**config.mk**
```make
export PLATFORM = asap7
export DESIGN_NAME = ahb_master_arbiter
export DESIGN_NICKNAME = d
export VERILOG_FILES = /design/src/rtl/ahb_pkg.sv /design/src/rtl/ahb_arb_grant.sv /design/src/rtl/ahb_master_arbiter.sv
export SDC_FILE = /design/constraint.sdc
export NUM_CORES = 1
export LEC_CHECK = 0
export BUFFER_PORTS_ARGS = -buffer_cell BUFx2_ASAP7_75t_R
export CORE_MARGIN = 2.5
export CORE_UTILIZATION = 36
export CORNER = BC
export CTS_CLUSTER_DIAMETER = 20
export DETAILED_ROUTE_END_ITERATION = 6
export PLACE_DENSITY = 0.82
export SLEW_MARGIN = 10
export SYNTH_ARGS = -nofsm -noshare
export SYNTH_HDL_FRONTEND = slang
export SYNTH_SLANG_ARGS = --single-unit
```
**constraint.sdc**
```tcl
# times in ps, capacitances in fF
create_clock -name clk -period 230 [get_ports clk]
set_clock_uncertainty 10 [all_clocks]
set_input_delay 23 -clock clk [delete_from_list [all_inputs] [get_ports clk]]
set_output_delay 23 -clock clk [all_outputs]
set_load 2 [all_outputs]
```
**src/rtl/ahb_pkg.sv**
```systemverilog
// ahb_pkg: shared size encodings, arbiter states and master indices.
package ahb_pkg;
  localparam logic [1:0] SIZE_BYTE = 2'd0;
  localparam logic [1:0] SIZE_HALF = 2'd1;
  localparam logic [1:0] SIZE_WORD = 2'd2;
  localparam logic M_CORE = 1'b0;
  localparam logic M_DMA  = 1'b1;
  typedef enum logic {ARB_IDLE, ARB_RD_WAIT} arb_state_t;
endpackage

```
**src/rtl/ahb_arb_grant.sv**
```systemverilog
// ahb_arb_grant: combinational two-master grant.
// AHB_ARB_ROUND_ROBIN_EN selects round-robin on the last-granted pointer; otherwise m0 has fixed priority.
module ahb_arb_grant (
`ifdef AHB_ARB_ROUND_ROBIN_EN
  input  logic last,
`endif
  input  logic req0,
  input  logic req1,
  output logic gnt,
  output logic gnt_vld
);
  always_comb begin
    gnt_vld = req0 | req1;
`ifdef AHB_ARB_ROUND_ROBIN_EN
    gnt = (req0 & req1) ? ~last : req1;
`else
    gnt = ~req0 & req1;
`endif
  end
endmodule

```
**src/rtl/ahb_master_arbiter.sv**
```systemverilog
// ahb_master_arbiter: arbitrates core (m0) and DMA (m1) onto one AHB port, one transaction outstanding.
// AHB_ARB_ROUND_ROBIN_EN enables round-robin grant; default build is fixed priority to m0.
module ahb_master_arbiter
  import ahb_pkg::*;
#(
  parameter int TIMEOUT_CYCLES = 255
) (
  input  logic        clk,
  input  logic        rst_n,
  input  logic        m0_rd_en,
  input  logic        m0_wr_en,
  input  logic [31:0] m0_addr,
  input  logic [31:0] m0_wr_data,
  input  logic [1:0]  m0_size,
  output logic        m0_busy,
  output logic [31:0] m0_rd_data,
  output logic        m0_rd_vld,
  output logic        m0_err,
  input  logic        m1_rd_en,
  input  logic        m1_wr_en,
  input  logic [31:0] m1_addr,
  input  logic [31:0] m1_wr_data,
  input  logic [1:0]  m1_size,
  output logic        m1_busy,
  output logic [31:0] m1_rd_data,
  output logic        m1_rd_vld,
  output logic        m1_err,
  output logic        ahb_rd_en,
  output logic        ahb_wr_en,
  output logic [31:0] ahb_addr,
  output logic [31:0] ahb_wr_data,
  output logic [1:0]  ahb_size,
  input  logic [31:0] ahb_rd_data,
  input  logic        ahb_rd_vld,
  input  logic        ahb_busy,
  output logic        arb_owner
);
  localparam logic [15:0] TMO_LAST = 16'(TIMEOUT_CYCLES - 1);
  arb_state_t state_q, state_d;
  logic [15:0] cnt_q, cnt_d;
  logic owner_q, owner_d;
  logic gnt, gnt_vld, acc, rd_done, tmo, sel_rd, sel_wr, clash;
  logic [31:0] sel_addr, sel_wd;
  logic [1:0] sel_size;
`ifdef AHB_ARB_ROUND_ROBIN_EN
  logic last_q, last_d;
`endif
  ahb_arb_grant u_grant (
`ifdef AHB_ARB_ROUND_ROBIN_EN
    .last(last_q),
`endif
    .req0(m0_rd_en | m0_wr_en),
    .req1(m1_rd_en | m1_wr_en),
    .gnt(gnt),
    .gnt_vld(gnt_vld)
  );
  // rst_n gates acceptance so nothing leaks onto the bus while reset is held
  always_comb begin
    sel_rd   = gnt ? m1_rd_en : m0_rd_en;
    sel_wr   = gnt ? m1_wr_en : m0_wr_en;
    sel_addr = gnt ? m1_addr : m0_addr;
    sel_wd   = gnt ? m1_wr_data : m0_wr_data;
    sel_size = gnt ? m1_size : m0_size;
    acc      = rst_n && state_q == ARB_IDLE && !ahb_busy && gnt_vld;
    clash    = acc && sel_rd && sel_wr;
    rd_done  = state_q == ARB_RD_WAIT && ahb_rd_vld;
    tmo      = state_q == ARB_RD_WAIT && !ahb_rd_vld && cnt_q == TMO_LAST;
    ahb_rd_en   = acc && sel_rd;
    ahb_wr_en   = acc && sel_wr && !sel_rd;
    ahb_addr    = acc ? sel_addr : '0;
    ahb_wr_data = acc ? sel_wd : '0;
    ahb_size    = acc ? sel_size : '0;
    m0_busy    = !(acc && gnt == M_CORE);
    m1_busy    = !(acc && gnt == M_DMA);
    m0_rd_vld  = (rd_done || tmo) && owner_q == M_CORE;
    m1_rd_vld  = (rd_done || tmo) && owner_q == M_DMA;
    m0_rd_data = (rd_done && owner_q == M_CORE) ? ahb_rd_data : '0;
    m1_rd_data = (rd_done && owner_q == M_DMA) ? ahb_rd_data : '0;
    m0_err     = (tmo && owner_q == M_CORE) || (clash && gnt == M_CORE);
    m1_err     = (tmo && owner_q == M_DMA) || (clash && gnt == M_DMA);
    arb_owner  = owner_q;
    state_d = state_q;
    cnt_d   = cnt_q;
    owner_d = acc ? gnt : owner_q;
    if (acc && sel_rd) begin
      state_d = ARB_RD_WAIT;
      cnt_d   = '0;
    end else if (state_q == ARB_RD_WAIT) begin
      state_d = (rd_done || tmo) ? ARB_IDLE : ARB_RD_WAIT;
      cnt_d   = &cnt_q ? cnt_q : cnt_q + 16'd1;
    end
  end
  always_ff @(posedge clk or negedge rst_n) begin
    if (!rst_n) begin
      state_q <= ARB_IDLE;
      cnt_q   <= '0;
      owner_q <= M_CORE;
    end else begin
      state_q <= state_d;
      cnt_q   <= cnt_d;
      owner_q <= owner_d;
    end
  end
`ifdef AHB_ARB_ROUND_ROBIN_EN
  assign last_d = acc ? gnt : last_q;
  always_ff @(posedge clk or negedge rst_n) begin
    if (!rst_n) last_q <= M_DMA;
    else last_q <= last_d;
  end
`endif
endmodule

```
==> results of run 1 <==
==> state kept, by name (all words and copies together), names as in the netlist <==
| signal | count |
|---|---|
| arb_owner | 1 |
| cnt_q | 16 |
| state_q | 1 |
==> cell type report <==
| cell class | instances | area share (%) |
|---|---|---|
| Timing Repair Buffer | 347 | 38.6 |
| Tie cell | 18 | 1.12 |
| Sequential cell | 18 | 9.73 |
| Clock buffer | 4 | 0.561 |
| Multi-Input combinational cell | 346 | 46.0 |
| Tap cell | 76 | 3.16 |
| Inverter | 12 | 0.790 |
==> through the flow <==
stage	cell area (sq um)	hold slack, ps	total power [mW]
5_1_grt	70.1	4.20	0.527
3_5_place_dp	66.7	30.0	0.414
4_1_cts	68.1	0.241	0.491
2_1_floorplan	41.7	-3.90	0.275
6_report	70.1	4.45	0.509
3_3_place_gp	66.7	29.8	0.410
==> power by group through the flow <==
| stage | clock [mW] | combinational [mW] | sequential, mW |
|---|---|---|---|
| after floorplan | 0 | 0.167 | 0.108 |
| after global placement | 0 | 0.308 | 0.102 |
| after detailed placement | 0 | 0.312 | 0.102 |
| after CTS | 0.0733 | 0.319 | 0.0995 |
| after global routing | 0.0771 | 0.350 | 0.0999 |
| final | 0.0736 | 0.336 | 0.0993 |
==> worst max path at each step <==
stage / startpoint / slack [ps] / end / depth (start not counted)
after floorplan: cnt_q[5]$_DFFE_PN0P_ / 4 / cnt_q[13]$_DFFE_PN0P_ / 6
after global placement: cnt_q[7]$_DFFE_PN0P_ / 15 / cnt_q[13]$_DFFE_PN0P_ / 5
after detailed placement: cnt_q[7]$_DFFE_PN0P_ / 13 / cnt_q[13]$_DFFE_PN0P_ / 5
after CTS: cnt_q[2]$_DFFE_PN0P_ / -6 / m0_err / 6
after global routing: state_q$_DFF_PN0_ / -8 / ahb_wr_data[11] / 5
final: cnt_q[5]$_DFFE_PN0P_ / -2 / m0_err / 6
==> per-layer routing <==
| metal | vias up | wire length [um] | global-route usage (%) |
|---|---|---|---|
| M1 | 1980 | - | - |
| M2 | 2510 | 563 | 15.1 |
| M3 | 477 | 898 | 17.2 |
| M4 | 195 | 370 | 7.72 |
| M5 | 0 | 316 | 7.84 |
| M6 | 0 | 0 | 0 |
| M7 | - | 0 | 0 |
==> logic make-up (layout without fill, tap and decap cells) <==
logic type | Yosys count | after routing | synth area share [%]
simple gates | 249 | 249 | 53.9
compound gates | 92 | 92 | 20.9
other cells | 1 | 18 | 0.107
flops | 18 | 18 | 16.7
buf+inv | 41 | 363 | 6.48
xor+xnor | 5 | 5 | 1.96
==> worst min-delay path: cells and delay by family <==
family | cells | cell delay (ps)
buf+inv | 3 | 49
==> cell usage in the layout (no fill, tap or decap), types with 11 or more instances in the layout <==
master / instances
AND2x2: 190
AND2x4: 12
AND3x1: 12
AO21x1: 75
BUFx2: 301
BUFx3: 33
BUFx6f: 15
DFFASRHQNx1: 18
OAI21x1: 11
TIEHIx1: 18
==> timing repair <==
item	CTS	global route
gates resized for setup	13	50
hold buffers	1	1
pin swaps	8	13
endpoints found under the hold margin	18	1
setup buffers	5	5
setup endpoints to repair	132	109
==> impl_metrics.py, run 1 <==
metrics = {
    "routing": {
        "drcViolationCount": 0,
        "first_pass_iters": 3,
        "first_iter_violations": 172,
        "wl_per_cell_um": 2.62,
        "avgViaCountPerCell": 6.29,
        "routed_wl_um": 2150,
        "ant_nets": 0,
        "dr_total_vias": 5162,
    },
    "layout": {
        "nNetsFinal": 918,
        "regArea_sq_um": 6.82,
        "antenna_cells": 0,
        "fin_util_pct": 64.6,
        "fin_cells": 821,
        "drive_gt1_share_pct": 76.6,
        "syn_to_final_growth_pct": 71.3,
        "fill_cells": 579,
        "multi_input_area_sq_um": 32.3,
    },
    "timing": {
        "rsz0062_at_grt": "yes",
        "finalMaxSlewViolations": 0,
        "hold_viol_final": 0,
        "fmax_ghz": 4.31,
        "post-route-min-period_ps": 232,
        "timing.final.ws_setup_ps": -2.10,
        "timing.final.crit_share_pct": 101,
        "worstMarginPinSlew_ps": 62.9,
        "setup_viol": 2,
        "slew_headroom_pct": 80.3,
        "fin_setup_tns_ps": -2.32,
    },
    "floorplanning": {
        "dieArea_sq_um": 245,
        "die_w_um": 15.7,
        "num_rows": 38,
        "start_util_pct": 37.7,
        "core_sq_um": 109,
        "ios": 311,
        "die_y_um": 15.7,
    },
    "logic_synthesis": {
        "ys_ff_latch": 18,
        "yosysTopAreaCell": "AND2x2",
        "synthArstFlopShare_pct": 100,
        "avgSynthCellArea_sq_um": 0.101,
        "syn_area_sq_um": 40.9,
        "yosysUniqueCellTypes": 21,
        "yosysMostFrequentCell": "AND2x2",
        "synth_top_flop_cell": "DFFASRHQNx1",
        "synth_warnings": 1,
        "synth_top_area_share_pct": 43.2,
        "seq_area_frac_synth_pct": 16.7,
        "synthCells": 406,
        "synthTopCellsByCount": "AND2x2, AO21x1, BUFx2, DFFASRHQNx1, AND3x1",
        "synthTopCellsByArea": "AND2x2, DFFASRHQNx1, AO21x1",
    },
    "power_and_ir_drop": {
        "power_density_nw_per_um2": 7260,
        "switching_share_pct": 37.1,
        "p_int_uw": 320,
        "ir_worst_vdd_v": 0.00304,
        "pwr-share-clk_pct": 14.5,
        "leakage_nw": 51.1,
        "power_frac_comb_pct": 66.0,
        "net-switching-power_uw": 189,
        "p_seq_share_pct": 19.5,
    },
    "placement": {
        "dp_hpwl_um": 1870,
        "gp_congestion": 0.551,
        "port_buffers": 310,
        "dp_slack_ps": 13.4,
        "placed_cells": 805,
    },
    "cts": {
        "clock_sinks": 18,
        "cts_buffer_depth": 2,
        "root_buffer": "BUFx2",
        "cts_max_level": 1,
        "clk_latency_ps": 33,
        "clkTransAtPathRegs_ps": 23,
        "cts_tree": "built",
        "cts_buffers": 3,
    },
    "setup_path": {
        "path_max_fanout": 5,
        "crit_buf_inv": 3,
        "required_ps": 197,
        "worstSetupPathType": "reg -> out",
        "crit_slowest_cell": "DFFASRHQNx1",
        "reg2reg_to": "cnt_q[13]$_DFFE_PN0P_",
        "crit_family": "simple AND/OR/NAND/NOR gates",
        "rr_worst_depth": 6,
        "max_stage_delay_ps": 48,
        "end_kind": "output port",
        "rrSetupSlack_ps": 4,
        "cp.arrival_ps": 199,
        "regToRegStartpoint": "cnt_q[2]$_DFFE_PN0P_",
        "cp_cell_sequence": "OR4x1 -> BUFx3 -> INVx1 -> AND4x2 -> AO22x2 -> BUFx6f",
        "start_kind": "flop",
    },
    "grt": {
        "grt_usage_pct": 9.59,
        "grt_max_degree": 45,
        "overflow": 0,
        "grt_pass1_vias": 4814,
        "grt_pass1_wl_um": 2940,
    },
    "min_path": {
        "hp-class": "in -> async",
    },
    "outcome": {
        "failed_checks": "setup timing",
        "status": "finished, violations left",
    },
    "flow_run": {
        "maxCapViolCount": 0,
    },
}
Note: power is estimated with default switching activity, not from simulation.
==> run 2: changes to the inputs <==
- BUFFER_PORTS_ARGS: -buffer_cell BUFx2_ASAP7_75t_R -> unset
- CORE_UTILIZATION: 36 -> 56
- DONT_BUFFER_PORTS: unset -> 1
- PLACE_DENSITY: 0.82 -> 0.79
==> impl_metrics.py, run 2 (synthesized netlist as in run 1, its figures left out) <==
metrics = {
    "setup_path": {
        "rrSetupSlack_ps": 11,
        "max_stage_delay_ps": 53,
        "path_max_fanout": 38,
        "crit_family": "simple AND/OR/NAND/NOR gates",
        "worstSetupPathType": "reg -> out",
        "crit_buf_inv": 1,
        "required_ps": 197,
        "startpoint": "state_q$_DFF_PN0_",
        "crit_slowest_cell": "DFFASRHQNx1",
        "cp_cell_sequence": "AND3x4 -> AND2x4 -> BUFx12f -> AND2x4",
        "rr_worst_depth": 5,
        "end_kind": "output port",
        "cp_common_cell": "AND2x4",
        "regToRegStartpoint": "cnt_q[7]$_DFFE_PN0P_",
        "cp.arrival_ps": 196,
        "endpoint": "ahb_size[0]",
        "cp.depth": 4,
        "reg2reg_to": "cnt_q[13]$_DFFE_PN0P_",
        "start_kind": "flop",
    },
    "power_and_ir_drop": {
        "ir_worst_vdd_v": 0.00300,
        "leakage_nw": 33.9,
        "power_density_nw_per_um2": 8470,
        "design_power_total_uw": 395,
    },
    "min_path": {
        "hp-class": "in -> reg",
        "min_from": "m0_wr_en",
    },
    "layout": {
        "antenna_cells": 0,
        "regArea_sq_um": 6.82,
        "syn_to_final_growth_pct": 13.9,
        "final_cell_mix": "AND2x2, AO21x1, AND2x4",
        "drive_gt1_share_pct": 60.3,
        "final_common_cell": "AND2x2",
        "nNetsFinal": 606,
        "fill_cells": 370,
        "largest_register_ffs": 16,
        "multi_input_area_sq_um": 32.9,
        "finalInstanceArea_sq_um": 46.6,
        "regMostFlops": "cnt_q",
    },
    "floorplanning": {
        "start_util_pct": 59.6,
        "num_rows": 30,
        "ios": 311,
        "dieArea_sq_um": 184,
        "core_sq_um": 68.7,
        "die_y_um": 13.6,
        "die_w_um": 13.6,
    },
    "cts": {
        "clkTransAtPathRegs_ps": 23,
        "clk_latency_ps": 34,
        "cts_buffer_depth": 2,
        "clock_sinks": 18,
        "cts_max_level": 1,
        "root_buffer": "BUFx2",
        "cts_buffers": 3,
        "cts_tree": "built",
    },
    "timing": {
        "timing.final.crit_share_pct": 99.4,
        "slew_headroom_pct": 69.9,
        "timing.final.ws_setup_ps": 1.40,
        "worstMarginPinSlew_ps": 96.3,
        "hold_viol_final": 0,
        "rsz0062_at_grt": "yes",
        "finalMaxSlewViolations": 0,
        "setup_viol": 0,
        "fmax_ghz": 4.37,
        "post-route-min-period_ps": 229,
    },
    "routing": {
        "wl_per_cell_um": 3.74,
        "avgViaCountPerCell": 7.76,
        "dr_total_vias": 3824,
        "ant_nets": 0,
        "first_pass_iters": 2,
        "drcViolationCount": 0,
        "routed_wl_um": 1850,
        "first_iter_violations": 93,
    },
    "grt": {
        "grt_usage_pct": 10.9,
        "grt_pass1_vias": 3357,
        "overflow": 0,
        "grt_max_degree": 67,
        "grt_pass1_wl_um": 2410,
    },
    "placement": {
        "gp_congestion": 0.557,
        "dp_slack_ps": 4.33,
        "port_buffers": 0,
        "place_area_sq_um": 43.1,
        "dp_hpwl_um": 1640,
    },
    "flow_run": {
        "maxCapViolCount": 0,
    },
    "outcome": {
        "status": "finished clean",
    },
}
==> run 2: worst min path at each step <==
stage | endpoint | slack, ps | cells past startpoint
3_3_place_gp | cnt_q[10]$_DFFE_PN0P_ | -3 | 0
4_1_cts | arb_owner$_DFFE_PN0P_ | 2 | 2
3_5_place_dp | cnt_q[10]$_DFFE_PN0P_ | -3 | 0
2_1_floorplan | arb_owner$_DFFE_PN0P_ | -4 | 0
6_report | cnt_q[6]$_DFFE_PN0P_ | 3 | 4
5_1_grt | cnt_q[6]$_DFFE_PN0P_ | 2 | 4
==> run 2: layout make-up <==
class / count / area share [%]
clock buffers: 4 / 0.844
inverters: 12 / 1.16
multi-input cells: 346 / 70.6
flip-flops and latches: 18 / 14.6
well taps: 60 / 3.75
tie cells: 18 / 1.69
repair buffers: 35 / 7.32
==> run 2: per-stage QoR <==
step	hold WS, ps	setup TNS [ps]	util (%)	std cells
after floorplan	-3.90	0	-	423
after global placement	-3.00	0	62.8	471
after detailed placement	-3.10	0	62.8	471
after CTS	2.06	0	64.8	485
after global routing	2.01	-20.1	67.9	493
final	3.31	0	67.9	493
==> run 2: power by group <==
group / switching (mW) / leakage (nW) / internal (mW)
registers: 0.0112 / 1.84 / 0.0889
clock network: 0.0371 / 0.283 / 0.0372
logic: 0.110 / 31.8 / 0.111
==> run 2: repair_timing <==
item | 4_1_cts | 5_1_grt
setup buffers | 3 | 7
endpoints found under the setup margin | 114 | 107
gates cloned | 0 | 0
pin swaps | 2 | 21
hold endpoints to repair | 20 | 1
gates resized for setup | 7 | 27
hold buffers | 7 | 1
==> run 2: worst register-to-register path, stage by stage, from the launching register on <==
cell and delay [ps]:
DFFASRHQNx1 49, OR4x1 32, OR4x1 41, OR4x1 35
XOR2x2 26, AND2x2 14
==> run 2: per-layer routing <==
metal,track usage (%),part of all wire (%),wire length (um),up-vias
M7,0,0,0,-
M6,0,0,0,0
M5,9.29,16,303,2
M4,12.6,24,449,211
M3,17.7,37,675,480
M2,16.0,23,417,1775
M1,-,-,-,1356
==> run 3: changes to the inputs <==
- CORE_UTILIZATION: 56 -> 58
- PLACE_DENSITY: 0.79 -> 0.81
==> impl_metrics.py, run 3 (synthesized netlist as in run 1, its figures left out) <==
metrics = {
    "routing": {
        "ant_nets": 0,
        "first_pass_iters": 4,
        "avgViaCountPerCell": 7.57,
        "dr_total_vias": 3709,
        "routed_wl_um": 1850,
        "wl_per_cell_um": 3.78,
        "drcViolationCount": 0,
        "first_iter_violations": 86,
    },
    "placement": {
        "dp_hpwl_um": 1650,
        "gp_congestion": 0.572,
        "port_buffers": 0,
        "dp_slack_ps": 14.4,
    },
    "timing": {
        "fmax_ghz": 4.35,
        "timing.final.crit_share_pct": 100,
        "slew_headroom_pct": 73.1,
        "rsz0062_at_grt": "yes",
        "timing.final.ws_setup_ps": -0.0616,
        "worstMarginPinSlew_ps": 86.1,
        "finalMaxSlewViolations": 0,
        "setup_viol": 1,
        "post-route-min-period_ps": 230,
        "hold_viol_final": 0,
        "holdWs_ps": 1.96,
        "fin_setup_tns_ps": -0.0616,
    },
    "power_and_ir_drop": {
        "leakage_nw": 33.3,
        "ir_worst_vdd_v": 0.00291,
        "power_density_nw_per_um2": 8620,
    },
    "layout": {
        "final_common_cell": "AND2x2",
        "antenna_cells": 0,
        "regMostFlops": "cnt_q",
        "final_cell_mix": "AND2x2, AO21x1, AND2x4",
        "syn_to_final_growth_pct": 12.9,
        "drive_gt1_share_pct": 60.2,
        "nNetsFinal": 603,
        "largest_register_ffs": 16,
    },
    "floorplanning": {
        "die_w_um": 13.4,
        "dieArea_sq_um": 180,
        "core_sq_um": 67.4,
        "num_rows": 30,
        "die_y_um": 13.4,
        "ios": 311,
        "start_util_pct": 60.8,
    },
    "grt": {
        "grt_pass1_vias": 3485,
        "grt_usage_pct": 11.4,
        "grt_max_degree": 67,
        "overflow": 0,
        "grt_pass1_wl_um": 2480,
    },
    "outcome": {
        "status": "finished, violations left",
        "failed_checks": "setup timing",
    },
    "setup_path": {
        "start_kind": "flop",
        "cp.arrival_ps": 197,
        "required_ps": 197,
        "path_max_fanout": 66,
        "worstSetupPathType": "reg -> out",
        "end_kind": "output port",
    },
    "cts": {
        "cts_buffers": 3,
        "clock_sinks": 18,
        "root_buffer": "BUFx2",
        "clkTransAtPathRegs_ps": 22,
        "clk_latency_ps": 34,
        "cts_tree": "built",
        "cts_max_level": 1,
        "cts_buffer_depth": 2,
    },
    "min_path": {
        "hp-class": "in -> reg",
    },
    "flow_run": {
        "maxCapViolCount": 0,
    },
}
[run 3: cell types whose count changed in the layout (fill, tap and decap cells not counted), moves of 2 or more]
cell	previous run	this run
BUFx6f	5	1
AND3x1	10	12
AND3x2	2	0
BUFx4f	0	2
[run 3: layer usage]
metal	track usage (%)	vias up	share of wire, %	routed length (um)
M5	8.89	0	16	291
M1	-	1350	-	-
M3	18.4	465	35	654
M2	16.0	1722	23	422
M4	14.4	172	26	480
M6	0	0	0	0
M7	0	-	0	0
[run 3: through the flow]
step | power (mW) | cell area [sq um] | util, % | cells
finish | 0.398 | 46.2 | 68.6 | 490
CTS | 0.379 | 44.0 | 65.4 | 484
detailed placement | 0.300 | 42.8 | 63.6 | 470
global route | 0.412 | 46.2 | 68.6 | 490
global placement | 0.297 | 42.8 | 63.6 | 470
floorplan | 0.275 | 41.7 | - | 423
[run 3: worst max-delay path, stage by stage, from the launching register on]
cell and delay (ps):
DFFASRHQNx1 52, AND3x4 28, AND2x2 19, BUFx12f 18
AND2x4 28
[run 3: power breakdown]
group          internal (mW)  switching, mW  total [mW]
Combinational          0.113          0.111       0.224
Sequential            0.0889         0.0112       0.100
Clock                 0.0372         0.0366      0.0738
Total                  0.239          0.159       0.398
[run 3: final timing paths]
kind,slack (ps),from,cells after the start,to
max,-0.06,state_q$_DFF_PN0_,4,ahb_wr_data[14]
min,2,ahb_busy,3,arb_owner$_DFFE_PN0P_
min in group asynchronous,3,rst_n,3,cnt_q[13]$_DFFE_PN0P_
min reg2reg,42,cnt_q[7]$_DFFE_PN0P_,2,cnt_q[7]$_DFFE_PN0P_
max in group asynchronous,167,rst_n,4,cnt_q[4]$_DFFE_PN0P_
max reg2reg,3,cnt_q[2]$_DFFE_PN0P_,6,cnt_q[13]$_DFFE_PN0P_
[run 3: what timing repair did]
action                                 in CTS  in global routing
hold buffers                                8                  0
pin swaps                                   2                 25
setup endpoints to repair                  70                101
endpoints found under the hold margin      20                  0
setup buffers                               2                  6
resized for setup                           5                 33
[run 3: layout make-up]
type	instances	area (sq um)
multi-input combinational	346	32.9
inverter	12	0.554
sequential	18	6.82
clock buffer	4	0.394
fill	379	21.2
timing repair buffer	32	2.97
tap	60	1.75
tie	18	0.787
